This design was run with a modified .lib file in place of the original IHP SG13G2 PDK's. Gate delays, capacitances and power were changed (see the excerpt below), so these are not the results of the original IHP SG13G2. The PDK's .lef, .gds and wire RC files are unchanged.

**config.mk**
```make
export PLATFORM = ihp-sg13g2
export DESIGN_NAME = adau1761_i2s_tx
export DESIGN_NICKNAME = d
export VERILOG_FILES = /design/src/rtl/adau1761_i2s_tx.sv
export SDC_FILE = /design/constraint.sdc
export NUM_CORES = 1
export LEC_CHECK = 0
export BUFFER_PORTS_ARGS = -buffer_cell sg13g2_buf_4
export CAP_MARGIN = 20
export CELL_PAD_IN_SITES_DETAIL_PLACEMENT = 0
export CELL_PAD_IN_SITES_GLOBAL_PLACEMENT = 2
export CORE_MARGIN = 22
export CORE_UTILIZATION = 41
export DETAILED_ROUTE_END_ITERATION = 10
export LIB_FILES = /design/modified/sg13g2_stdcell_typ_1p20V_25C.lib
export PLACE_DENSITY_LB_ADDON = 0.25
export RECOVER_POWER = 100
export SLEW_MARGIN = 15
export SYNTH_ARGS = -nofsm -noshare
export SYNTH_HDL_FRONTEND = slang
export SYNTH_SLANG_ARGS = --single-unit
```
**constraint.sdc**
```tcl
create_clock -name clk -period 4.3 [get_ports clk]
set_clock_uncertainty 0.1 [all_clocks]
set_input_delay 0.43 -clock clk [delete_from_list [all_inputs] [get_ports clk]]
set_output_delay 0.43 -clock clk [all_outputs]
set_load 0.03 [all_outputs]
```
**src/rtl/adau1761_i2s_tx.sv**
```systemverilog
// Stereo I2S master transmitter for the ADAU1761 DAC input; one-pair holding buffer, BCLK/LRCLK
// from clk. Define ADAU1761_I2S_TX_REPEAT_ON_UNDERRUN_EN to resend the last pair on underrun.
module adau1761_i2s_tx #(
  parameter int unsigned DATA_WIDTH = 24,
  parameter int unsigned SLOT_WIDTH = 32,
  parameter int unsigned BCLK_DIV   = 4
) (
  input  logic                  clk,
  input  logic                  reset,
  input  logic                  enable,
  input  logic [DATA_WIDTH-1:0] s_left,
  input  logic [DATA_WIDTH-1:0] s_right,
  input  logic                  s_valid,
  output logic                  s_ready,
  output logic                  bclk,
  output logic                  lrclk,
  output logic                  sdata,
  output logic                  underrun,
  output logic [15:0]           underrun_count
);

  localparam int unsigned CntW = $clog2(2 * SLOT_WIDTH);
  localparam int unsigned DivW = $clog2(BCLK_DIV);
  localparam logic [CntW-1:0] BitLast = CntW'(2 * SLOT_WIDTH - 1);
  localparam logic [CntW-1:0] SlotLen = CntW'(SLOT_WIDTH);
  localparam logic [DivW-1:0] DivLast = DivW'(BCLK_DIV - 1);

  logic [DivW-1:0]       div_cnt;
  logic [CntW-1:0]       bit_cnt;
  logic                  full;
  logic [DATA_WIDTH-1:0] buf_left, buf_right;
  logic [DATA_WIDTH-1:0] frame_left, frame_right;

  logic            fall, frame_start, handshake, load, full_d, slot_right, bit_out;
  logic [CntW-1:0] bit_nxt, pos;

  always_comb begin
    fall        = enable && bclk && (div_cnt == DivLast);
    bit_nxt     = (bit_cnt == BitLast) ? '0 : bit_cnt + CntW'(1);
    frame_start = fall && (bit_nxt == '0);
    slot_right  = (bit_nxt >= SlotLen);
    pos         = slot_right ? bit_nxt - SlotLen : bit_nxt;
    // Slot position p carries channel bit DATA_WIDTH-p; p=0 is the one-BCLK I2S delay.
    bit_out = 1'b0;
    for (int i = 0; i < DATA_WIDTH; i++) begin
      if (pos == CntW'(DATA_WIDTH - i)) begin
        bit_out = slot_right ? frame_right[i] : frame_left[i];
      end
    end
    handshake = s_valid && s_ready;
    load      = frame_start && full;
    full_d    = full;
    if (load) full_d = 1'b0;
    if (handshake) full_d = 1'b1;
  end

  always_ff @(posedge clk or posedge reset) begin
    if (reset) begin
      div_cnt        <= '0;
      bit_cnt        <= BitLast;
      full           <= 1'b0;
      buf_left       <= '0;
      buf_right      <= '0;
      frame_left     <= '0;
      frame_right    <= '0;
      s_ready        <= 1'b1;
      bclk           <= 1'b0;
      lrclk          <= 1'b1;
      sdata          <= 1'b0;
      underrun       <= 1'b0;
      underrun_count <= '0;
    end else begin
      // The buffer keeps accepting while idle; only a frame load empties it.
      if (handshake) begin
        buf_left  <= s_left;
        buf_right <= s_right;
      end
      full     <= full_d;
      s_ready  <= !full_d;
      underrun <= 1'b0;

      if (!enable) begin
        div_cnt <= '0;
        bit_cnt <= BitLast;
        bclk    <= 1'b0;
        lrclk   <= 1'b1;
        sdata   <= 1'b0;
      end else if (div_cnt == DivLast) begin
        div_cnt <= '0;
        bclk    <= !bclk;
        if (fall) begin
          bit_cnt <= bit_nxt;
          lrclk   <= slot_right;
          sdata   <= bit_out;
          if (frame_start) begin
            if (full) begin
              frame_left  <= buf_left;
              frame_right <= buf_right;
            end else begin
              underrun <= 1'b1;
              if (underrun_count != 16'hFFFF) underrun_count <= underrun_count + 16'd1;
`ifndef ADAU1761_I2S_TX_REPEAT_ON_UNDERRUN_EN
              frame_left  <= '0;
              frame_right <= '0;
`endif
            end
          end
        end
      end else begin
        div_cnt <= div_cnt + DivW'(1);
      end
    end
  end

endmodule

```
**ihp-sg13g2_excerpts/config.mk**
```make
# From ihp-sg13g2/config.mk (excerpt)
# The design's config.mk overrides what is set with ?=.
export DONT_USE_CELLS += \
sg13g2_lgcp_1 \
sg13g2_sighold \
sg13g2_slgcp_1 \
sg13g2_dfrbp_2
export CORE_MARGIN ?= 17.5
export PLACE_DENSITY ?= 0.65
export MIN_ROUTING_LAYER    ?= Metal2
export MAX_ROUTING_LAYER    ?= Metal5
```
**ihp-sg13g2_excerpts/tech.lef**
```lef
# From ihp-sg13g2/lef/sg13g2_tech.lef (excerpt)
LAYER Metal1
  TYPE ROUTING ;
  DIRECTION HORIZONTAL ;
  PITCH 0.42 ;
  WIDTH 0.16 ;
END Metal1
LAYER Metal2
  TYPE ROUTING ;
  DIRECTION VERTICAL ;
  PITCH 0.48 ;
  WIDTH 0.20 ;
END Metal2
LAYER Metal3
  TYPE ROUTING ;
  DIRECTION HORIZONTAL ;
  PITCH 0.42 ;
  WIDTH 0.20 ;
END Metal3
LAYER Metal4
  TYPE ROUTING ;
  DIRECTION VERTICAL ;
  PITCH 0.48 ;
  WIDTH 0.20 ;
END Metal4
LAYER Metal5
  TYPE ROUTING ;
  DIRECTION HORIZONTAL ;
  PITCH 0.42 ;
  WIDTH 0.20 ;
END Metal5
# From ihp-sg13g2/lef/sg13g2_stdcell.lef (excerpt)
SITE CoreSite
  CLASS CORE ;
  SIZE 0.48 BY 3.78 ;
END CoreSite
```
**ihp-sg13g2_excerpts/setRC.tcl**
```tcl
# From ihp-sg13g2/setRC.tcl (excerpt)
# kohm/um and pF/um, for estimates until the routed wires are extracted.
set_layer_rc -layer Metal2 -resistance 2.53519E-03 -capacitance 1.69121E-04
set_layer_rc -layer Metal3 -resistance 1.54329E-03 -capacitance 1.82832E-04
set_layer_rc -layer Metal4 -resistance 6.31424E-04 -capacitance 1.66454E-04
set_layer_rc -layer Metal5 -resistance 6.84051E-04 -capacitance 8.57431E-05
set_wire_rc -signal -resistance 2.07259E-03 -capacitance 1.73072E-04
set_wire_rc -clock -resistance 2.48603E-03 -capacitance 1.44812E-04
```
**ihp-sg13g2_excerpts/modified/cells.lib**
```liberty
/* modified .lib (not the original values) */
/* An excerpt, not the whole library; the values are the modified ones that the flow read. Cells:
   for some kinds of gate, the type with the most instances after synthesis of run 1. It also covers
   part of the worst setup path after layout of run 1. Some of that path's arcs have their delay
   table, with only the index points near the path's slews and loads. Where several tables fit an
   arc's edges, the slowest sets its delay; tables that set no delay on this path are left out.
   Further tables are examples, with their first few index points only. Everything else is left out.
   */
/* /design/modified/sg13g2_stdcell_typ_1p20V_25C.lib (modified) */
library (sg13g2_stdcell_typ_1p20V_25C) {
  delay_model : table_lookup;
  capacitive_load_unit (1,pf);
  leakage_power_unit : "1pW";
  time_unit : "1ns";
  voltage_unit : "1V";
  input_threshold_pct_fall : 50;
  input_threshold_pct_rise : 50;
  nom_voltage : 1.2;
  output_threshold_pct_fall : 50;
  output_threshold_pct_rise : 50;
  slew_lower_threshold_pct_fall : 20;
  slew_lower_threshold_pct_rise : 20;
  slew_upper_threshold_pct_fall : 80;
  slew_upper_threshold_pct_rise : 80;
  power_lut_template (POWER_7x7ds1) {
    variable_1 : input_transition_time;
    variable_2 : total_output_net_capacitance;
  }
  lu_table_template (TIMING_DELAY_7x7ds1) {
    variable_1 : input_net_transition;
    variable_2 : total_output_net_capacitance;
  }
  power_lut_template (passive_POWER_7x1ds1) {
    variable_1 : input_transition_time;
  }
  cell (sg13g2_a21oi_1) {
    area : 9.072;
    cell_leakage_power : 140.807;
    pin (Y) {
      direction : "output";
      function : "!((A1*A2)+B1)";
      timing () {
        related_pin : "A1";
        timing_sense : negative_unate;
        timing_type : combinational;
        cell_rise (TIMING_DELAY_7x7ds1) {
          index_1 ("0.0186, 0.0966");
          index_2 ("0.001, 0.0234");
          values ( \
            "0.032368, 0.123305", \
            "0.050127, 0.145702" \
          );
        }
      }
    }
    pin (A1) {
      direction : "input";
      capacitance : 0.00283308;
      rise_capacitance : 0.00280676;
      fall_capacitance : 0.0028594;
    }
    pin (A2) {
      direction : "input";
      capacitance : 0.00286652;
      rise_capacitance : 0.00291007;
      fall_capacitance : 0.00282297;
    }
    pin (B1) {
      direction : "input";
      capacitance : 0.00270559;
      rise_capacitance : 0.00277187;
      fall_capacitance : 0.00263932;
    }
  }
  cell (sg13g2_and2_1) {
    area : 9.072;
    cell_leakage_power : 104.584;
    pin (X) {
      direction : "output";
      function : "(A*B)";
      timing () {
        related_pin : "A";
        timing_sense : positive_unate;
        timing_type : combinational;
        cell_rise (TIMING_DELAY_7x7ds1) {
          index_1 ("0.0186, 0.0966, 0.174");
          index_2 ("0.001, 0.0234, 0.039");
          values ( \
            "0.053701, 0.109416, 0.144816", \
            "0.0797746, 0.136278, 0.171616", \
            "0.0968849, 0.154058, 0.189579" \
          );
        }
      }
    }
    pin (A) {
      direction : "input";
      capacitance : 0.00241543;
      rise_capacitance : 0.00241715;
      fall_capacitance : 0.0024137;
    }
    pin (B) {
      direction : "input";
      capacitance : 0.00240931;
      rise_capacitance : 0.00246002;
      fall_capacitance : 0.0023586;
    }
  }
  cell (sg13g2_buf_1) {
    area : 7.2576;
    cell_leakage_power : 162.166;
    pin (X) {
      direction : "output";
      function : "A";
      timing () {
        related_pin : "A";
        timing_sense : positive_unate;
        timing_type : combinational;
        cell_fall (TIMING_DELAY_7x7ds1) {
          index_1 ("0.0186, 0.0966, 0.174, 0.3294");
          index_2 ("0.0234, 0.039, 0.0648");
          values ( \
            "0.116522, 0.154196, 0.216181", \
            "0.153507, 0.191252, 0.253287", \
            "0.176541, 0.214404, 0.276604", \
            "0.210156, 0.247916, 0.310186" \
          );
        }
      }
    }
    pin (A) {
      direction : "input";
      capacitance : 0.00205968;
      rise_capacitance : 0.00208638;
      fall_capacitance : 0.00203299;
    }
  }
  cell (sg13g2_dfrbpq_1) {
    area : 48.9888;
    cell_leakage_power : 627.935;
    pin (Q) {
      direction : "output";
      function : "IQ";
      timing () {
        related_pin : "CLK";
        timing_sense : non_unate;
        timing_type : rising_edge;
        cell_fall (TIMING_DELAY_7x7ds1) {
          index_1 ("0.0186, 0.0966");
          index_2 ("0.0234, 0.039, 0.0648");
          values ( \
            "0.221665, 0.258355, 0.318911", \
            "0.261664, 0.298499, 0.359023" \
          );
        }
      }
    }
    pin (CLK) {
      direction : "input";
      capacitance : 0.00321283;
      rise_capacitance : 0.00344445;
      fall_capacitance : 0.00294261;
      internal_power () {
        rise_power (passive_POWER_7x1ds1) {
          index_1 ("0.0186, 0.0966");
          values ( \
            "0.0142504, 0.013752" \
          );
        }
      }
    }
    pin (D) {
      direction : "input";
      capacitance : 0.00164676;
      rise_capacitance : 0.00163505;
      fall_capacitance : 0.00165848;
    }
    pin (RESET_B) {
      direction : "input";
      capacitance : 0.00590053;
      rise_capacitance : 0.00591204;
      fall_capacitance : 0.00589092;
    }
    ff (IQ,IQN) {
      clear : "RESET_B'";
      clocked_on : "CLK";
      next_state : "D";
    }
  }
  cell (sg13g2_inv_1) {
    area : 5.4432;
    cell_leakage_power : 57.3329;
    pin (Y) {
      direction : "output";
      function : "!(A)";
      timing () {
        related_pin : "A";
        timing_sense : negative_unate;
        timing_type : combinational;
        cell_rise (TIMING_DELAY_7x7ds1) {
          index_1 ("0.0186, 0.0966");
          index_2 ("0.001, 0.0234, 0.039");
          values ( \
            "0.0199478, 0.08235, 0.124293", \
            "0.0386384, 0.123558, 0.167172" \
          );
        }
      }
    }
    pin (A) {
      direction : "input";
      capacitance : 0.00229396;
      rise_capacitance : 0.00233536;
      fall_capacitance : 0.00225257;
    }
  }
  cell (sg13g2_mux2_1) {
    area : 18.144;
    cell_leakage_power : 293.143;
    pin (X) {
      direction : "output";
      function : "(!S*A0)+(S*A1)";
      timing () {
        related_pin : "A0";
        timing_sense : positive_unate;
        timing_type : combinational;
        cell_rise (TIMING_DELAY_7x7ds1) {
          index_1 ("0.0186, 0.0966, 0.174");
          index_2 ("0.001, 0.0234, 0.039");
          values ( \
            "0.0909821, 0.172309, 0.223429", \
            "0.13188, 0.213591, 0.264821", \
            "0.159711, 0.24245, 0.293845" \
          );
        }
      }
      internal_power () {
        related_pin : "S";
        rise_power (POWER_7x7ds1) {
          index_1 ("0.0186, 0.0966");
          index_2 ("0.001, 0.0234, 0.039");
          values ( \
            "0.0154305, 0.0160775, 0.0161243", \
            "0.0152752, 0.0158894, 0.0159887" \
          );
        }
      }
    }
    pin (A0) {
      direction : "input";
      capacitance : 0.00305861;
      rise_capacitance : 0.00310531;
      fall_capacitance : 0.00301189;
    }
    pin (A1) {
      direction : "input";
      capacitance : 0.00317307;
      rise_capacitance : 0.00321959;
      fall_capacitance : 0.00312655;
    }
    pin (S) {
      direction : "input";
      capacitance : 0.00555534;
      rise_capacitance : 0.00560625;
      fall_capacitance : 0.00550443;
    }
  }
  cell (sg13g2_nand2_1) {
    area : 7.2576;
    cell_leakage_power : 68.2463;
    pin (Y) {
      direction : "output";
      function : "!(A*B)";
      timing () {
        related_pin : "B";
        timing_sense : negative_unate;
        timing_type : combinational;
        cell_rise (TIMING_DELAY_7x7ds1) {
          index_1 ("0.0186, 0.0966");
          index_2 ("0.001, 0.0234");
          values ( \
            "0.0309805, 0.105577", \
            "0.0611168, 0.156163" \
          );
        }
      }
      internal_power () {
        related_pin : "B";
        rise_power (POWER_7x7ds1) {
          index_1 ("0.0186, 0.0966, 0.174");
          index_2 ("0.001, 0.0234");
          values ( \
            "0.00316495, 0.00340433", \
            "0.00291743, 0.00318346", \
            "0.00310619, 0.0030834" \
          );
        }
      }
    }
    pin (A) {
      direction : "input";
      capacitance : 0.00305909;
      rise_capacitance : 0.0031033;
      fall_capacitance : 0.00301487;
    }
    pin (B) {
      direction : "input";
      capacitance : 0.00315681;
      rise_capacitance : 0.00328179;
      fall_capacitance : 0.00303181;
    }
  }
  cell (sg13g2_nor2_1) {
    area : 7.2576;
    cell_leakage_power : 82.0943;
    pin (Y) {
      direction : "output";
      function : "!(A+B)";
    }
    pin (A) {
      direction : "input";
      capacitance : 0.00328393;
      rise_capacitance : 0.00325315;
      fall_capacitance : 0.00331471;
    }
    pin (B) {
      direction : "input";
      capacitance : 0.00315258;
      rise_capacitance : 0.00323219;
      fall_capacitance : 0.00307297;
    }
  }
  cell (sg13g2_nor4_1) {
    area : 10.8864;
    pin (Y) {
      direction : "output";
      function : "!(A+B+C+D)";
      timing () {
        related_pin : "A";
        timing_sense : negative_unate;
        timing_type : combinational;
        cell_rise (TIMING_DELAY_7x7ds1) {
          index_1 ("0.0186, 0.0966, 0.174");
          index_2 ("0.0234, 0.039");
          values ( \
            "0.294604, 0.435797", \
            "0.314678, 0.456229", \
            "0.329546, 0.471377" \
          );
        }
      }
    }
    pin (A) {
      direction : "input";
      capacitance : 0.00322569;
      rise_capacitance : 0.00318859;
      fall_capacitance : 0.00326278;
    }
    pin (B) {
      direction : "input";
      capacitance : 0.00324324;
      rise_capacitance : 0.00323338;
      fall_capacitance : 0.00325309;
    }
    pin (C) {
      direction : "input";
      capacitance : 0.00321012;
      rise_capacitance : 0.00322506;
      fall_capacitance : 0.00319516;
    }
    pin (D) {
      direction : "input";
      capacitance : 0.0030592;
      rise_capacitance : 0.00315842;
      fall_capacitance : 0.00295999;
    }
  }
  cell (sg13g2_o21ai_1) {
    area : 9.072;
    cell_leakage_power : 165.898;
    pin (Y) {
      direction : "output";
      function : "!((A1+A2)*B1)";
      timing () {
        related_pin : "B1";
        timing_sense : negative_unate;
        timing_type : combinational;
        when : "(!A1 * A2)";
        cell_fall (TIMING_DELAY_7x7ds1) {
          index_1 ("0.0186, 0.0966");
          index_2 ("0.001, 0.0234");
          values ( \
            "0.0238154, 0.0978284", \
            "0.0400286, 0.128626" \
          );
        }
      }
    }
    pin (A1) {
      direction : "input";
      capacitance : 0.00310183;
      rise_capacitance : 0.00318705;
      fall_capacitance : 0.00301661;
    }
    pin (A2) {
      direction : "input";
      capacitance : 0.00307335;
      rise_capacitance : 0.00324534;
      fall_capacitance : 0.00290137;
    }
    pin (B1) {
      direction : "input";
      capacitance : 0.00295286;
      rise_capacitance : 0.00303565;
      fall_capacitance : 0.00287007;
    }
  }
  cell (sg13g2_or4_1) {
    area : 14.5152;
    cell_leakage_power : 120.386;
    pin (X) {
      direction : "output";
      function : "(A+B+C+D)";
      timing () {
        related_pin : "D";
        timing_sense : positive_unate;
        timing_type : combinational;
        cell_fall (TIMING_DELAY_7x7ds1) {
          index_1 ("0.174, 0.3294");
          index_2 ("0.001, 0.0234");
          values ( \
            "0.133384, 0.194616", \
            "0.160137, 0.22247" \
          );
        }
      }
    }
    pin (A) {
      direction : "input";
      capacitance : 0.00212204;
      rise_capacitance : 0.00213284;
      fall_capacitance : 0.00211124;
    }
    pin (B) {
      direction : "input";
      capacitance : 0.00204766;
      rise_capacitance : 0.00207645;
      fall_capacitance : 0.00201889;
    }
    pin (C) {
      direction : "input";
      capacitance : 0.0020208;
      rise_capacitance : 0.0020626;
      fall_capacitance : 0.001979;
    }
    pin (D) {
      direction : "input";
      capacitance : 0.00195348;
      rise_capacitance : 0.00203899;
      fall_capacitance : 0.00186797;
    }
  }
  cell (sg13g2_xnor2_1) {
    area : 14.5152;
    cell_leakage_power : 233.72;
    pin (Y) {
      direction : "output";
      function : "!(A^B)";
      timing () {
        related_pin : "A";
        timing_sense : non_unate;
        timing_type : combinational;
        cell_rise (TIMING_DELAY_7x7ds1) {
          index_1 ("0.0186, 0.0966");
          index_2 ("0.001, 0.0234, 0.039");
          values ( \
            "0.056028, 0.192007, 0.284637", \
            "0.0843959, 0.22514, 0.318145" \
          );
        }
      }
    }
    pin (A) {
      direction : "input";
      capacitance : 0.00579044;
      rise_capacitance : 0.00582463;
      fall_capacitance : 0.00575626;
    }
    pin (B) {
      direction : "input";
      capacitance : 0.00524096;
      rise_capacitance : 0.0052629;
      fall_capacitance : 0.00521902;
    }
  }
}
```
Results with the modified .lib:
# Use of the excerpt's cells after synthesis of run 1
[synth_cells_by_type]
columns = ["lib_cell", "count", "area_um2"]
rows = [
  ["dfrbpq_1", 125, 6123.6],
  ["nand2_1", 115, 834.6],
  ["mux2_1", 61, 1106.8],
  ["o21ai_1", 55, 499.0],
  ["buf_1", 27, 196.0],
  ["xnor2_1", 16, 232.2],
  ["nor2_1", 11, 79.8],
  ["inv_1", 11, 59.9],
  ["a21oi_1", 9, 81.6],
  ["and2_1", 6, 54.4],
  ["or4_1", 2, 29.0],
  ["nor4_1", 2, 21.8],
  ["types not in the excerpt (18)", 66, 959.7],
  ["all cells", 506, 10278.5],
]

# Slew, load and delay along the final worst setup path of run 1
# Loads are pin plus wire capacitance. Wire resistance can move a delay away from a plain table lookup.
[layout_launch]
path_kind = "reg-to-reg"
launch_clk_at_ns = 0.3919
[layout_path_arcs]
columns = ["lib_cell", "arc", "edge_in_out", "input_wire_delay_ns", "in_slew_ns", "output_load_pF", "cell_delay_ns", "t_out_ns"]
rows = [
  ["dfrbpq_1", "CLK->Q", "rise->fall", 0.0000, 0.0269, 0.0316, 0.2450, 0.6368],
  ["nor4_1", "A->Y", "fall->rise", 0.0001, 0.1084, 0.0248, 0.3292, 0.9662],
  ["nand2_1", "B->Y", "rise->fall", 0.0000, 0.3498, 0.0176, 0.2478, 1.2140],
  ["or4_1", "D->X", "fall->fall", 0.0001, 0.1851, 0.0223, 0.1935, 1.4076],
  ["buf_1", "A->X", "fall->fall", 0.0001, 0.0770, 0.0277, 0.1543, 1.5620],
  ["buf_1", "A->X", "fall->fall", 0.0005, 0.0992, 0.0327, 0.1762, 1.7386],
  ["buf_1", "A->X", "fall->fall", 0.0007, 0.1158, 0.0328, 0.1816, 1.9210],
  ["buf_1", "A->X", "fall->fall", 0.0002, 0.1161, 0.0336, 0.1837, 2.1048],
  ["buf_1", "A->X", "fall->fall", 0.0004, 0.1187, 0.0258, 0.1658, 2.2710],
  ["nand2_1", "B->Y", "fall->rise", 0.0002, 0.0935, 0.0046, 0.0749, 2.3461],
  ["o21ai_1", "B1->Y", "rise->fall", 0.0000, 0.0534, 0.0020, 0.0347, 2.3808],
]
[layout_capture]
arrival_time_ns = 2.3808
required_time_ns = 4.4617
slack_ns = 2.0808

Results with the modified .lib:
==> metrics.md, run 1 <==
| Metric | Value |
|---|---|
| Mapped Cells | 506 |
| Number of antenna diodes | 0 |
| Syn Area/Cell | 20.31 µm² |
| Sequential Power Share | 0.450 |
| Number of hold buffers added after cts | 0 |
| Num tapcells | 0 |
| # clock sinks | 125 |
| Crit end category | flip-flop |
| Max FO, Critical Path | 8 |
| Synth unique cells | 30 |
| R2r startpoint | bit_cnt[0] |
| Initial Utilization | 0.4200 |
| Internal power | 5.205 mW |
| Final nets | 711 |
| Layout area overhead | 24.70% |
| Die Wd | 202.3 µm |
| # IOs | 73 |
| Initial antenna violation count | 0 |
| Failing checks | fanout limit |
| Wire per inst | 27.64 µm |
| Max Cap Violations | 0 |
| Clock root cell | buf_8 |
| Vias per cell | 6.047 |
| DRC viols | 0 |
| Clock Power Share | 0.455 |
| IO Port Bufs | 72 |
| PwrDens | 462.9 nW/µm² |
| Post-CTS Setup Bufs | 0 |
| Clk buf depth | 3 |
| Drt total wl | 18240 µm |
| Max Clk Rate | 0.4506 GHz |
| Vias in the first global route | 4419 |
| Status | finished, violations left |
| Num CTS Buffers | 49 |
| Worst slew pin tran | 349.9 ps |
| Metal2 wire length | 9358 µm |
| Number of hold violations in the final report | 0 |
| First-pass detailed-route iteration total | 4 |
| Metal3 routed WL | 8713 µm |
| Worst-Skew Late Latency | 390 ps |
| Fin crit period | 2219 ps |
| Mapped Nets | 558 |
| Vert. Die Dim | 202.3 µm |
| Final ANT Viol Nets | 0 |
| GR Util All Layers | 0.06243 |
| Setup CP Type | flip-flop to flip-flop |
| Power Total | 5.932 mW |
| Die Area | 40940 µm² |
| Placer congestion estimate | 0.5414 |
| Drt initial violations | 162 |
| Setup TNS | 0 ps |
| Post-Synthesis Cell Area | 10280 µm² |
| Pins Over Slew Limit | 0 |
| Standard-cell row count | 41 |
| Critical path origin | bit_cnt[0] |
| Slew HR | 0.8605 |
| Final setup fails | 0 |
| Vias | 3991 |
| Maximum vdd ir drop | 8608 µV |
| Reg2reg setup slack | 2080 ps |
| First-pass GRT wire length | 29490 µm |
| Hold Path Class | input pin to flip-flop |
| Count of state elements after synthesis | 125 |
| Switching fraction of total power | 0.1224 |
| Req. time, crit path | 4460 ps |
| Worst R2R End | frame_right[21] |
| Startpoint types | flip-flop |
| Yosys warnings | 1 |
| Worst r2r path cells | 10 |
| Metal4 wire len | 171 µm |
| P_sw | 0.7264 mW |
| Leakage | 902.1 nW |
| Max-fanout violation count | 1 |
| Worst-path clk slew | 30 ps |
| Share of cells above drive strength 1 | 0.1545 |
| Core footprint | 24470 µm² |
| Period utilisation layout | 0.5161 |
| RSZ-0062 raised after global routing | no |
| CTS tree | built |
| Largest net degree at the start of global routing | 17 |
| Seq/Total Area, Yosys | 0.5958 |
| H-tree Lvls | 5 |
| Grt ovf | 0 |
| Logic pwr share | 0.095 |
| CP endpoint | frame_right[21] |
| CP arrival | 2380 ps |
| CTS resizes | 0 |
| Dpl hpwl | 14190 µm |
-- cell families (layout without fill, tap and decap cells) --
family	count (synthesis)	in the layout	share of synthesized area
compound gates	76	76	0.07148
xor+xnor	21	21	0.02966
buf+inv	46	200	0.03689
flops	125	125	0.5958
mux	66	66	0.1262
simple gates	172	172	0.1400
-- worst max-delay path, stage by stage, from the launching register on --
cell	delay, ps
dfrbpq_1	240
nor4_1	330
nand2_1	250
or4_1	190
buf_1	150
buf_1	180
buf_1	180
buf_1	180
buf_1	170
nand2_1	70
o21ai_1	30
-- stage by stage --
step	utilization	worst slack, ps	cell area (µm²)	std cells	hold slack (ps)
4_1_cts	0.5321	2267	13020	660	66.57
6_report	0.5237	2081	12820	660	155.7
3_3_place_gp	0.4689	2274	11480	608	179.9
5_1_grt	0.5237	1864	12820	660	101.7
3_5_place_dp	0.4689	2207	11480	608	186.8
2_1_floorplan	-	1125	10280	506	168.4
-- state kept, by name, summed over array words and instances (netlist names) --
signal / cells
frame_right: 24
frame_left: 24
buf_right: 24
bit_cnt: 5
lrclk: 1
div_cnt: 2
bclk: 1
buf_left: 24
underrun_count: 16
s_ready: 1
underrun: 1
sdata: 1
full: 1
-- layout make-up --
class                           count  area [µm²]
Sequential cell                   125        6124
Clock buffer                       52        1548
Fill cell                        1354       11660
Multi-Input combinational cell    335        3721
Timing Repair Buffer              137        1364
Inverter                           11       59.88
-- worst min path at each step --
stage	from	to	slack [ps]	depth (start not counted)
3_5_place_dp	underrun_count[15]	underrun_count[15]	190	1
6_report	s_right[3]	buf_right[3]	160	2
4_1_cts	enable	bit_cnt[4]	70	2
5_1_grt	s_right[3]	buf_right[3]	100	2
3_3_place_gp	div_cnt[0]	div_cnt[0]	180	1
2_1_floorplan	div_cnt[0]	div_cnt[0]	170	1
-- power groups by stage --
| stage | sequential, mW | clock (mW) | combinational, mW |
|---|---|---|---|
| after floorplan | 2.66 | 0 | 0.443 |
| after global placement | 2.69 | 0 | 0.574 |
| after detailed placement | 2.69 | 0 | 0.580 |
| after CTS | 2.68 | 2.71 | 0.582 |
| after global routing | 2.70 | 2.78 | 0.617 |
| final | 2.67 | 2.70 | 0.565 |
-- synth_stat cells --
master / number / area (µm²)
a21o_1: 5 / 63.50
a21oi_1: 9 / 81.65
a221oi_1: 4 / 58.06
a22oi_1: 3 / 32.55
and2_1: 6 / 54.43
and3_2: 1 / 12.70
and4_1: 2 / 29.03
buf_1: 27 / 196.0
buf_2: 2 / 18.14
buf_4: 4 / 58.06
buf_8: 2 / 47.17
dfrbpq_1: 125 / 6124
inv_1: 11 / 59.88
mux2_1: 61 / 1107
mux4_1: 5 / 190.5
nand2_1: 115 / 834.6
nand2_2: 1 / 10.89
nand2b_1: 1 / 9.072
nand3_1: 10 / 90.72
nand3b_1: 3 / 38.10
nand4_1: 4 / 43.55
nor2_1: 11 / 79.83
nor2b_1: 9 / 81.65
nor3_2: 1 / 16.33
nor4_1: 2 / 21.77
nor4_2: 4 / 87.09
o21ai_1: 55 / 499.0
or4_1: 2 / 29.03
xnor2_1: 16 / 232.2
xor2_1: 5 / 72.58
-- cells in the final DEF, fill, tap and decap left out, drive strengths merged, types with 3 or more instances in the layout --
master  instances
buf           187
dfrbpq        125
nand2         116
mux2           61
o21ai          55
xnor2          16
inv            11
nor2           11
nand3          10
nor2b           9
a21oi           9
nor4            6
and2            6
a21o            5
mux4            5
xor2            5
nand4           4
a221oi          4
a22oi           3
nand3b          3
-- metal layers --
layer	global-route usage	share of wire
Metal5	0	0
Metal2	0.1487	0.51
Metal4	0	0.0094
Metal3	0.1056	0.48
(Power assumes the default switching activity.)
==> run 2: changes to the inputs <==
- ABC_AREA: not set -> 1
- CORE_UTILIZATION: 41 -> 39
- clock period: 4.3 -> 2.1 ns (I/O delays scaled with it)
Results with the modified .lib:
==> run 2 against run 1 <==
  * The flow still finishes with violations (fanout limit)
  * Largest cell class unchanged
  * Clock power grew 100%
  * Utilization is 0.14 points lower
  * Via count grew 15%
  * Non-clock buffer count rose by 45
  * Critical endpoint is now underrun_count[11]
  * Combinational power up 130%
  * First-iteration DRC count is 19% higher
  * Critical path depth rose by 2
  * Area after synthesis grew 3.5%
  * Sequential share of layout area fell by 4.1 points
  * Clock-buffer cell count stayed put
==> metrics.md, run 2 <==
| Metric | Value |
|---|---|
| Final setup fails | 0 (unchanged) |
| First-pass GRT wire length | 33040 µm (was 29490 µm) |
| Max-fanout violation count | 1 (unchanged) |
| Top post-synthesis cells by count | dfrbpq_1, nor2_1, a21oi_1, nand2_1, inv_1 (was dfrbpq_1, nand2_1, mux2_1, o21ai_1, buf_1) |
| Yosys warnings | 1 (unchanged) |
| Max Clk Rate | 0.5305 GHz (was 0.4506 GHz) |
| Die Area | 43760 µm² (was 40940 µm²) |
| DRC viols | 0 (unchanged) |
| Dpl hpwl | 15700 µm (was 14190 µm) |
| Most frequent cells in the layout | dfrbpq_1, nor2_1, buf_1 (was dfrbpq_1, nand2_1, buf_1) |
| Num CTS Buffers | 49 (unchanged) |
| IO Port Bufs | 72 (unchanged) |
| Largest net degree at the start of global routing | 17 (unchanged) |
| Setup TNS | 0 ps (unchanged) |
| Die Wd | 209.2 µm (was 202.3 µm) |
| Core footprint | 26840 µm² (was 24470 µm²) |
| Num tapcells | 0 (unchanged) |
| Reg2reg setup slack | 210 ps (was 2080 ps) |
| Grt ovf | 0 (unchanged) |
| Vert. Die Dim | 209.2 µm (was 202.3 µm) |
| Crit end category | flip-flop (unchanged) |
| Drt initial violations | 192 (was 162) |
| Max FO, Critical Path | 8 (unchanged) |
| Worst-path clk slew | 30 ps (about the same) |
| Top_reg_cell synth | dfrbpq_1 (unchanged) |
| Initial Utilization | 0.3966 (was 0.4200) |
| Placer congestion estimate | 0.5171 (was 0.5414) |
| Post-Synthesis Cell Area | 10640 µm² (was 10280 µm²) |
| Yosys top cell by area | dfrbpq_1 (unchanged) |
| Commonest non-fill, non-tap cell in the layout | dfrbpq_1 (unchanged) |
| Final ANT Viol Nets | 0 (unchanged) |
| Clk buf depth | 3 (unchanged) |
| Period utilisation layout | 0.8977 (was 0.5161) |
| Mapped Cells | 601 (was 506) |
| Worst R2R End | underrun_count[11] (was frame_right[21]) |
| Maximum vdd ir drop | 12710 µV (was 8608 µV) |
| Startpoint types | flip-flop (unchanged) |
| Hold Path Class | input pin to flip-flop (unchanged) |
| Wire per inst | 25.62 µm (was 27.64 µm) |
| PwrDens | 873.8 nW/µm² (was 462.9 nW/µm²) |
| Number of antenna diodes | 0 (unchanged) |
| Max Cap Violations | 0 (unchanged) |
| First-pass detailed-route iteration total | 4 (unchanged) |
| GR Util All Layers | 0.06528 (was 0.06243) |
| Status | finished, violations left (unchanged) |
| Most frequent cell after synthesis | dfrbpq_1 (unchanged) |
| Number of hold violations in the final report | 0 (unchanged) |
| Worst r2r path cells | 12 (was 10) |
| Clock root cell | buf_8 (unchanged) |
| Hold path start | s_valid (was s_right[3]) |
| Seq/Total Area, Yosys | 0.5754 (was 0.5958) |
| Share of cells above drive strength 1 | 0.1642 (was 0.1545) |
| Vias in the first global route | 5054 (was 4419) |
| CP arrival | 2050 ps (was 2380 ps) |
| Count of state elements after synthesis | 125 (unchanged) |
| Leakage | 994.1 nW (was 902.1 nW) |
| Pins Over Slew Limit | 0 (unchanged) |
| CTS tree | built (unchanged) |
| Req. time, crit path | 2270 ps (was 4460 ps) |
| # clock sinks | 125 (unchanged) |
| Worst-Skew Late Latency | 390 ps (about the same) |
| Failing checks | fanout limit (unchanged) |
| Hold slack final | 106.5 ps (was 155.7 ps) |
| H-tree Lvls | 5 (unchanged) |
| Layout area overhead | 31.69% (was 24.70%) |
| Vias | 4594 (was 3991) |
| Setup CP Type | flip-flop to flip-flop (unchanged) |
| Initial antenna violation count | 0 (unchanged) |
| Drt total wl | 20600 µm (was 18240 µm) |
| Worst Hold Path Cells | 3 (was 2) |
| Vias per cell | 5.714 (was 6.047) |
| Power Total | 12.25 mW (was 5.932 mW) |
| Final Cell Area | 14020 µm² (was 12820 µm²) |
| Main area contributors after synthesis | dfrbpq_1, mux2_1, nor2_1 (was dfrbpq_1, mux2_1, nand2_1) |
| Cell Area, Placed | 11870 µm² (was 11480 µm²) |
| Pre-CTS WS | 227.0 ps (was 2207 ps) |
| Syn Area/Cell | 17.71 µm² (was 20.31 µm²) |
| Yosys top cell area share | 0.5754 (was 0.5958) |
| RSZ-0062 raised after global routing | no (unchanged) |
| R2r startpoint | underrun_count[0] (was bit_cnt[0]) |
| Sink of the worst hold path | buf_right[1] (was buf_right[3]) |
| Fillers | 1509 (was 1354) |
| # IOs | 73 (unchanged) |
| Placed instance count | 703 (was 608) |
| Post-route insts no fill | 804 (was 660) |
| Fin crit period | 1885 ps (was 2219 ps) |
| Final nets | 855 (was 711) |
| Worst slew pin tran | 371.2 ps (was 349.9 ps) |
| Synth unique cells | 29 (was 30) |
| Mapped Nets | 653 (was 558) |
| Final worst slack | 214.9 ps (was 2081 ps) |
| Slew HR | 0.8520 (was 0.8605) |
| Standard-cell row count | 43 (was 41) |
| Final Util | 0.5222 (was 0.5237) |
| CTS resizes | 0 (unchanged) |
[run 2: layout make-up]
cell class | instances | area, µm² | area share
flip-flops and latches | 125 | 6124 | 0.4369
multi-input cells | 387 | 3886 | 0.2773
repair buffers | 182 | 2137 | 0.1525
clock buffers | 52 | 1548 | 0.1104
inverters | 58 | 321.1 | 0.02291
[run 2: per-layer routing]
metal | wire, µm | GRT usage
Metal2 | 10730 | 0.1598
Metal3 | 9478 | 0.1070
Metal4 | 389 | 0
Metal5 | 0 | 0
[run 2: power breakdown]
| part | total (mW) | internal (mW) | switching, mW |
|---|---|---|---|
| registers | 5.44 | 5.21 | 0.232 |
| clock network | 5.52 | 4.63 | 0.885 |
| logic | 1.29 | 0.873 | 0.414 |
[run 2: kinds of logic after synthesis]
group | after synthesis | synth area share
compound gates | 100 | 0.08794
xor+xnor | 13 | 0.01773
buf+inv | 89 | 0.05847
flops | 125 | 0.5754
mux | 48 | 0.08183
simple gates | 226 | 0.1787
[run 2: repair_timing]
item / 4_1_cts / 5_1_grt
setup buffers: 0 / 0
hold buffers: 49 / 0
setup endpoints to repair: 0 / 0
hold endpoints to repair: 51 / 0
[run 2: how the worst max path moves through the flow]
stage	start	endpoint	slack (ps)	cells past startpoint
3_5_place_dp	underrun_count[0]	underrun_count[2]	230	12
6_report	underrun_count[0]	underrun_count[11]	210	12
4_1_cts	underrun_count[0]	underrun_count[2]	230	12
2_1_floorplan	reset	bclk	330	1
5_1_grt	bit_cnt[0]	frame_left[9]	50	10
3_3_place_gp	underrun_count[0]	underrun_count[10]	310	12
[run 2: worst max-delay path, stage by stage, from the launching register on]
cell and delay, ps:
dfrbpq_1 250, nand2_2 130, nor4_2 120, nand2_2 120, nor4_2 130, nand2_2 150, nor4_2 130, nand2_1 120
nor3_2 150, buf_1 230, nor3_1 70, nor2_2 40, inv_1 20
==> run 3: changes to the inputs <==
- clock period: 2.1 -> 2 ns (I/O delays scaled with it)
Results with the modified .lib:
==> run 3 against run 2 <==
  * The run still ends with fanout limit unresolved
  * Wire length is 1.6% higher
  * Utilization is 0.10 points higher
  * Cell count is 0.37% higher
  * First-iteration DRC count is 11% lower
  * Non-clock buffer count is 3 higher
  * Clock power is 5.3% higher
  * Cell area is 0.19% higher
  * Register-to-register slack hardly changed
  * Combinational power is 5% higher
  * Critical path type is now input pin to flip-flop
==> metrics.md, run 3 (synthesis results as in run 2) <==
| Metric | Value |
|---|---|
| Wire per inst | 25.93 µm (was 25.62 µm) |
| Worst-path clk slew | 30 ps (about the same) |
| Hold slack final | 127.5 ps (was 106.5 ps) |
| Maximum vdd ir drop | 10890 µV (was 12710 µV) |
| Core footprint | 26840 µm² (unchanged) |
| Bufs and invs on worst path | 6 (was 2) |
| Max FO, Critical Path | 8 (unchanged) |
| Critical Path, Cell by Cell | dlygate4sd3_1 > dlygate4sd2_1 > inv_1 > nor3_1 > nand2_2 > nor2_1 > inv_1 > a21oi_2 > buf_1 > nor2_1 > nor2_1 > inv_2 (was nand2_2 > nor4_2 > nand2_2 > nor4_2 > nand2_2 > nor4_2 > nand2_1 > nor3_2 > buf_1 > nor3_1 > nor2_2 > inv_1) |
| Placer congestion estimate | 0.5167 (was 0.5171) |
| Largest net degree at the start of global routing | 17 (unchanged) |
| CP max-delay cell | dlygate4sd3_1 (was dfrbpq_1) |
| First-pass detailed-route iteration total | 4 (unchanged) |
| Vias | 4603 (was 4594) |
| Switching fraction of total power | 0.1251 (about the same) |
| Worst slew pin tran | 361.4 ps (was 371.2 ps) |
| Crit end category | flip-flop (unchanged) |
| IO Port Bufs | 72 (unchanged) |
| PwrDens | 916.3 nW/µm² (was 873.8 nW/µm²) |
| Number of hold violations in the final report | 0 (unchanged) |
| Drt total wl | 20920 µm (was 20600 µm) |
| RSZ-0062 raised after global routing | no (unchanged) |
| Num CTS Buffers | 49 (unchanged) |
| # clock sinks | 125 (unchanged) |
| Sequential Power Share | 0.444 (about the same) |
| Commonest non-fill, non-tap cell in the layout | dfrbpq_1 (unchanged) |
| Req. time, crit path | 2170 ps (was 2270 ps) |
| Standard-cell row count | 43 (unchanged) |
| Initial antenna violation count | 0 (unchanged) |
| Clock root cell | buf_8 (unchanged) |
| Number of hold buffers added after cts | 50 (was 49) |
| Startpoint types | input pin (was flip-flop) |
| Number of antenna diodes | 0 (unchanged) |
| Max Clk Rate | 0.5492 GHz |
| Fillers | 1507 (was 1509) |
| Max Cap Violations | 0 (unchanged) |
| H-tree Lvls | 5 (unchanged) |
| First-pass GRT wire length | 33470 µm (was 33040 µm) |
| Clk buf depth | 3 (unchanged) |
| CP arrival | 1990 ps (was 2050 ps) |
| CP peak stage delay | 370 ps (was 250 ps) |
| Final nets | 858 (was 855) |
| Hold Path Class | input pin to flip-flop (unchanged) |
| GR Util All Layers | 0.06623 (was 0.06528) |
| Die Area | 43760 µm² (unchanged) |
| CTS resizes | 0 (unchanged) |
| DRC viols | 0 (unchanged) |
| Most numerous cell on the critical path | nor2_1 |
| Final Cell Area | 14040 µm² (was 14020 µm²) |
| Vias in the first global route | 5054 (unchanged) |
| Worst-Skew Late Latency | 390 ps (about the same) |
| Grt ovf | 0 (unchanged) |
| Most frequent cells in the layout | dfrbpq_1, nor2_1, buf_1 (unchanged) |
| Num tapcells | 0 (unchanged) |
| Die Wd | 209.2 µm (unchanged) |
| Pins Over Slew Limit | 0 (unchanged) |
| Vias per cell | 5.704 (was 5.714) |
| Layout area overhead | 31.95% (was 31.69%) |
| Setup CP Type | input pin to flip-flop (was flip-flop to flip-flop) |
| Max-fanout violation count | 1 (unchanged) |
| Clock Power Share | 0.451 (about the same) |
| Setup TNS | 0 ps (unchanged) |
| Final Util | 0.5233 (was 0.5222) |
| Share of cells above drive strength 1 | 0.1648 (was 0.1642) |
| CTS tree | built (unchanged) |
| Vert. Die Dim | 209.2 µm (unchanged) |
| Final setup fails | 0 (unchanged) |
| Power Total | 12.87 mW (was 12.25 mW) |
| Slew HR | 0.8559 (was 0.8520) |
| Period utilisation layout | 0.9105 |
| Drt initial violations | 171 (was 192) |
| Failing checks | fanout limit (unchanged) |
| Logic pwr share | 0.105 (about the same) |
| CP delay by family, top | buffers and inverters (was simple AND/OR/NAND/NOR gates) |
| Cell Area, Placed | 11920 µm² (was 11870 µm²) |
| Fin crit period | 1821 ps |
| Internal power | 11.26 mW (was 10.71 mW) |
| Initial Utilization | 0.3966 (unchanged) |
| P_sw | 1.610 mW (was 1.532 mW) |
| Status | finished, violations left (unchanged) |
| Final ANT Viol Nets | 0 (unchanged) |
| # IOs | 73 (unchanged) |
| Post-CTS Setup Bufs | 0 (unchanged) |
| Dpl hpwl | 15860 µm (was 15700 µm) |
| Leakage | 991.7 nW (was 994.1 nW) |
run 3: cell types whose count changed in the layout (fill, tap and decap cells not counted), sizes merged:
cell / before / now
buf: 183 / 185
dlygate4sd3: 49 / 50
run 3: layer usage:
layer | share of wire | vias to the layer above | track usage | routed length (µm)
Metal2 | 0.52 | 2078 | 0.1588 | 10950
Metal1 | - | 2487 | - | -
Metal5 | 0.00029 | - | 0 | 6
Metal4 | 0.0092 | 2 | 0 | 193
Metal3 | 0.47 | 36 | 0.1112 | 9774
run 3: per-stage QoR:
stage,setup slack [ps],instances
final,179.1,807
after detailed placement,186.5,705
after global placement,252.4,705
after floorplan,240.2,601
after global routing,7.623,807
after CTS,183.2,807
run 3: layout make-up:
class | count | area [µm²] | share of cell area
Timing Repair Buffer | 185 | 2170 | 0.1545
Multi-Input combinational cell | 387 | 3876 | 0.2760
Inverter | 58 | 326.6 | 0.02326
Sequential cell | 125 | 6124 | 0.4360
Clock buffer | 52 | 1548 | 0.1102
run 3: power groups by stage:
stage	clock network [mW]	registers (mW)	logic [mW]
2_1_floorplan	0	5.67	0.969
3_3_place_gp	0	5.75	1.27
3_5_place_dp	0	5.77	1.27
4_1_cts	5.86	5.73	1.40
5_1_grt	6.00	5.78	1.46
6_report	5.81	5.72	1.35
run 3: final timing paths:
check,start,end,slack (ps),cells past startpoint
max,enable,underrun_count[3],180,12
min,s_valid,buf_right[1],130,3
max reg2reg,underrun_count[0],underrun_count[3],200,12
min reg2reg,div_cnt[0],div_cnt[0],170,1
max in group asynchronous,reset,buf_right[8],630,5
min in group asynchronous,reset,frame_left[19],590,3
run 3: worst register-to-register path, delay by kind of cell (launching register included):
family        cells  stage delay (ps)
buf+inv           2              230
flops             1              240
simple gates     10             1110
